==> src/rtl/alu_arbiter.sv <==
`default_nettype none
// ============================================================================
// Module      : alu_arbiter
// Description : Round-robin sharing of one combinational ALU between two
//               valid/ready requesters, with a registered valid/ready response.
// Revision    : 1.0 - initial release
// ============================================================================

module alu_arbiter #(
    parameter int DATA_W = 32,
    parameter int SEL_W  = 3
) (
    input  logic              clk,
    input  logic              rst_n,

    input  logic              req0_valid,
    output logic              req0_ready,
    input  logic [DATA_W-1:0] req0_a,
    input  logic [DATA_W-1:0] req0_b,
    input  logic [SEL_W-1:0]  req0_sel,
    input  logic              req0_cin,

    input  logic              req1_valid,
    output logic              req1_ready,
    input  logic [DATA_W-1:0] req1_a,
    input  logic [DATA_W-1:0] req1_b,
    input  logic [SEL_W-1:0]  req1_sel,
    input  logic              req1_cin,

    output logic [DATA_W-1:0] alu_a,
    output logic [DATA_W-1:0] alu_b,
    output logic [SEL_W-1:0]  alu_sel,
    output logic              alu_cin,
    input  logic [DATA_W-1:0] alu_out,
    input  logic [3:0]        alu_stat,

    output logic              rsp_valid,
    input  logic              rsp_ready,
    output logic              rsp_id,
    output logic [DATA_W-1:0] rsp_out,
    output logic [3:0]        rsp_stat
);

    typedef enum logic [1:0] {
        S_IDLE = 2'd0,
        S_EXEC = 2'd1,
        S_RESP = 2'd2
    } state_t;

    state_t              state_q,      state_d;
    logic                last_grant_q, last_grant_d;
    logic [DATA_W-1:0]   a_q,          a_d;
    logic [DATA_W-1:0]   b_q,          b_d;
    logic [SEL_W-1:0]    sel_q,        sel_d;
    logic                cin_q,        cin_d;
    logic                rsp_valid_q,  rsp_valid_d;
    logic                rsp_id_q,     rsp_id_d;
    logic [DATA_W-1:0]   rsp_out_q,    rsp_out_d;
    logic [3:0]          rsp_stat_q,   rsp_stat_d;

    logic                w_grant0;
    logic                w_grant1;

    always_comb begin
        state_d      = state_q;
        last_grant_d = last_grant_q;
        a_d          = a_q;
        b_d          = b_q;
        sel_d        = sel_q;
        cin_d        = cin_q;
        rsp_valid_d  = rsp_valid_q;
        rsp_id_d     = rsp_id_q;
        rsp_out_d    = rsp_out_q;
        rsp_stat_d   = rsp_stat_q;
        w_grant0     = 1'b0;
        w_grant1     = 1'b0;

        case (state_q)
            S_IDLE: begin
                // On a tie the requester that was not served last wins.
                w_grant0 = req0_valid && (!req1_valid || last_grant_q);
                w_grant1 = req1_valid && (!req0_valid || !last_grant_q);
                if (w_grant0) begin
                    a_d          = req0_a;
                    b_d          = req0_b;
                    sel_d        = req0_sel;
                    cin_d        = req0_cin;
                    last_grant_d = 1'b0;
                    rsp_id_d     = 1'b0;
                    state_d      = S_EXEC;
                end else if (w_grant1) begin
                    a_d          = req1_a;
                    b_d          = req1_b;
                    sel_d        = req1_sel;
                    cin_d        = req1_cin;
                    last_grant_d = 1'b1;
                    rsp_id_d     = 1'b1;
                    state_d      = S_EXEC;
                end
            end
            S_EXEC: begin
                rsp_out_d   = alu_out;
                rsp_stat_d  = alu_stat;
                rsp_valid_d = 1'b1;
                state_d     = S_RESP;
            end
            S_RESP: begin
                if (rsp_ready) begin
                    rsp_valid_d = 1'b0;
                    state_d     = S_IDLE;
                end
            end
            default: begin
                state_d = S_IDLE;
            end
        endcase
    end

    always_ff @(posedge clk or negedge rst_n) begin
        if (!rst_n) begin
            state_q      <= S_IDLE;
            last_grant_q <= 1'b1;
            a_q          <= '0;
            b_q          <= '0;
            sel_q        <= '0;
            cin_q        <= 1'b0;
            rsp_valid_q  <= 1'b0;
            rsp_id_q     <= 1'b0;
            rsp_out_q    <= '0;
            rsp_stat_q   <= '0;
        end else begin
            state_q      <= state_d;
            last_grant_q <= last_grant_d;
            a_q          <= a_d;
            b_q          <= b_d;
            sel_q        <= sel_d;
            cin_q        <= cin_d;
            rsp_valid_q  <= rsp_valid_d;
            rsp_id_q     <= rsp_id_d;
            rsp_out_q    <= rsp_out_d;
            rsp_stat_q   <= rsp_stat_d;
        end
    end

    // Operand registers feed the ALU directly and keep their value after the op.
    assign alu_a      = a_q;
    assign alu_b      = b_q;
    assign alu_sel    = sel_q;
    assign alu_cin    = cin_q;

    assign req0_ready = w_grant0;
    assign req1_ready = w_grant1;

    assign rsp_valid  = rsp_valid_q;
    assign rsp_id     = rsp_id_q;
    assign rsp_out    = rsp_out_q;
    assign rsp_stat   = rsp_stat_q;

endmodule

`default_nettype wire
==> config.mk <==
export PLATFORM = asap7
export DESIGN_NAME = alu_arbiter
export DESIGN_NICKNAME = d
export VERILOG_FILES = /design/src/rtl/alu_arbiter.sv
export SDC_FILE = /design/constraint.sdc
export NUM_CORES = 1
export LEC_CHECK = 0
export BUFFER_PORTS_ARGS = -buffer_cell BUFx2_ASAP7_75t_R
export CORE_ASPECT_RATIO = 1.4
export CORE_MARGIN = 1.5
export CORE_UTILIZATION = 51
export CORNER = BC
export CTS_BUF_LIST = BUFx16f_ASAP7_75t_R
export DETAILED_ROUTE_END_ITERATION = 10
export PLACE_DENSITY = 0.83
export SLEW_MARGIN = 10
export SYNTH_ARGS = -nofsm -noshare
export SYNTH_HDL_FRONTEND = slang
export SYNTH_SLANG_ARGS = --single-unit
==> constraint.sdc <==
# times in ps, capacitances in fF
create_clock -name clk -period 166 [get_ports clk]
set_input_delay 16.6 -clock clk [delete_from_list [all_inputs] [get_ports clk]]
set_output_delay 16.6 -clock clk [all_outputs]
set_load 1 [all_outputs]
==> results.yml <==
power:
  p_leak_nw: 60.9
  ir_drop_mv: 22.3
  p_per_area_mw_per_mm2: 48800
layout:
  drive_gt1_share_pct: 48.8
  antenna_cells: 0
  layout_commonest_cell: "BUFx2"
  final_cell_mix: "320 x BUFx2, 110 x INVx1, 109 x DFFASRHQNx1, 109 x TIEHIx1, 70 x NAND2x1"
  final_nets: 1232
  syn_to_final_growth_pct: 38.6
global_routing:
  grt_pass1_vias: 7546
  grt_pass1_wl_um: 3770
  grt_overflow: 0
  grt_max_degree: 57
  track_usage_pct: 10.8
detailed_routing:
  drt-total-wl_um: 2450
  vias_per_cell: 6.51
  dr_total_vias: 7660
  drt_pass1_iterations: 4
  wl_per_cell_um: 2.08
  detail-route-antenna-nets: 0
  drtIter0Drc: 134
  drc: 0
sta:
  clock.fmax_mhz: 5840
  skew_ps: 3.47
  fin_crit_ps: 171
  fin_crit_sh_pct: 103
  maxSlewHeadroom_pct: 66.8
  hold_viol_final: 0
  holdWs_ps: 0.0569
  worst_slack_ps: -5.22
  slew_viol_final: 0
  fin_setup_tns_ps: -103
  setup_viol: 45
  rsz0062_at_grt: "true"
  worst_pin_slew_ps: 106
floorplanning:
  num_io_pins: 285
  die_y_um: 18.8
  die_w_um: 14.3
  die-area_sq_um: 268
  rows: 58
  initial_core_util_pct: 51.7
  core_sq_um: 176
logic_synthesis:
  synth_xor_xnor_area_share_pct: 0
  synth.distinct_cells: 20
  synth_compound_area_share_pct: 31.6
  synth_comb_area_leader: "compound AO/OA/AOI/OAI gates"
  ys_seq_elements: 109
  synth.avg_cell_area_sq_um: 0.143
  synth-simple-area-share_pct: 10.6
  synthCells: 634
  synth_fa_ha_area_share_pct: 0
  syn_area_sq_um: 90.9
  yosysWarnings: 1
  yosysSeqAreaShare_pct: 45.5
worst_setup_path:
  crit_arrival_ps: 197
  cp-start-kind: "register"
  end_kind: "register"
  crit_required_ps: 192
  r2r_setup_slack_ps: -5
  critPathKind: "reg2reg"
  crit_fanout: 39
clocking:
  cts_tree: "done"
  cts_sinks: 109
  cts_buffers: 9
  clk_pin_slew_ps: 13
  cts-root-buf: "BUFx16f"
  clockBufferDepth: 2
  htree_num_levels: 3
  clock_latency_ps: 38
placement:
  dp_hpwl_um: 1880
  port-buffer-count: 284
  gp_congestion: 0.562
worst_hold_path:
  hold_class: "in2reg"
run:
  drv_cap: 0
outcome:
  status: "finished with violations"
  violations: "negative setup slack"
-- layout make-up --
cell class | instances | area (sq um)
fillers | 866 | 50.0
flip-flops and latches | 109 | 41.3
multi-input cells | 356 | 38.4
repair buffers | 358 | 28.9
inverters | 111 | 4.90
tie cells | 109 | 4.77
well taps | 116 | 3.38
clock buffers | 9 | 2.89
clock inverters | 7 | 1.36
repair inverters | 1 | 0.0437
-- final timing paths --
kind,startpoint,endpoint,cells after the start
worst max-delay path,state_q[1],rsp_out[23],4
worst min-delay path,alu_stat[1],rsp_stat[1],3
worst max register to register,state_q[1],rsp_out[23],4
worst min register to register,rsp_out[7],rsp_out[7],2
max in group asynchronous,rst_n,alu_b[16],3
min in group asynchronous,rst_n,alu_a[0],2
-- repair_timing --
action                     CTS  global route
hold endpoints to repair    56             0
resized for setup            4             4
hold buffers                37             0
setup endpoints to repair   63           104
pin swaps                    2             0
setup buffers                2             0
gates cloned                 2             1
-- logic make-up after synthesis --
logic type | Yosys count
AO/OA/AOI/OAI | 247
buffers and inverters | 168
flip-flops | 109
other | 1
AND/OR/NAND/NOR | 109
-- sequential cells by signal, summed over array words and instances (netlist names), 2 cells and up --
register / count
alu_a: 32
alu_b: 32
alu_sel: 3
rsp_out: 32
rsp_stat: 4
state_q: 2
-- metal layers --
metal | routed length [um] | vias up | GRT usage [%]
M1 | - | 2824 | -
M6 | 0 | 0 | 0
M7 | 0 | - | 0
M2 | 714 | 3983 | 20.4
M3 | 1150 | 679 | 21.4
M5 | 225 | 0 | 5.96
M4 | 357 | 174 | 5.87
-- power by group --
group | internal, mW | switching [mW]
Sequential | 1.77 | 0.153
Clock | 0.530 | 0.438
Combinational | 1.63 | 1.61
Total | 3.94 | 2.20
-- critical path, cell delays in order, from the launching register on --
cell	delay (ps)
DFFASRHQNx1	45
BUFx5	34
NAND2x1	24
BUFx6f	25
AO21x1	19
-- metrics by stage --
| stage | cells | power [mW] | instance area [sq um] | setup WS, ps | util, % |
|---|---|---|---|---|---|
| global placement | 1118 | 5.05 | 118 | -7.29 | 67.1 |
| finish | 1176 | 6.14 | 126 | -5.22 | 71.6 |
| detailed placement | 1118 | 5.08 | 118 | -10.3 | 67.1 |
| floorplan | 742 | 4.30 | 95.6 | 6.08 | - |
| CTS | 1175 | 6.11 | 126 | -3.52 | 71.4 |
| global route | 1176 | 6.35 | 126 | -7.66 | 71.6 |
-- synthesized netlist by cell type, drive strengths merged --
cell       count  area [sq um]
NAND2         70          6.12
OA22          69          10.1
AND3          36          3.15
INV          111          4.88
OA211          2         0.233
AO21          38          3.32
AND2           2         0.233
OR3            1        0.0875
OAI21         69          8.05
BUF           57          6.31
OA21          68          6.94
AOI21          1         0.117
TIEHI          1        0.0437
DFFASRHQN    109          41.3
Power figures use the tool's default switching activity.
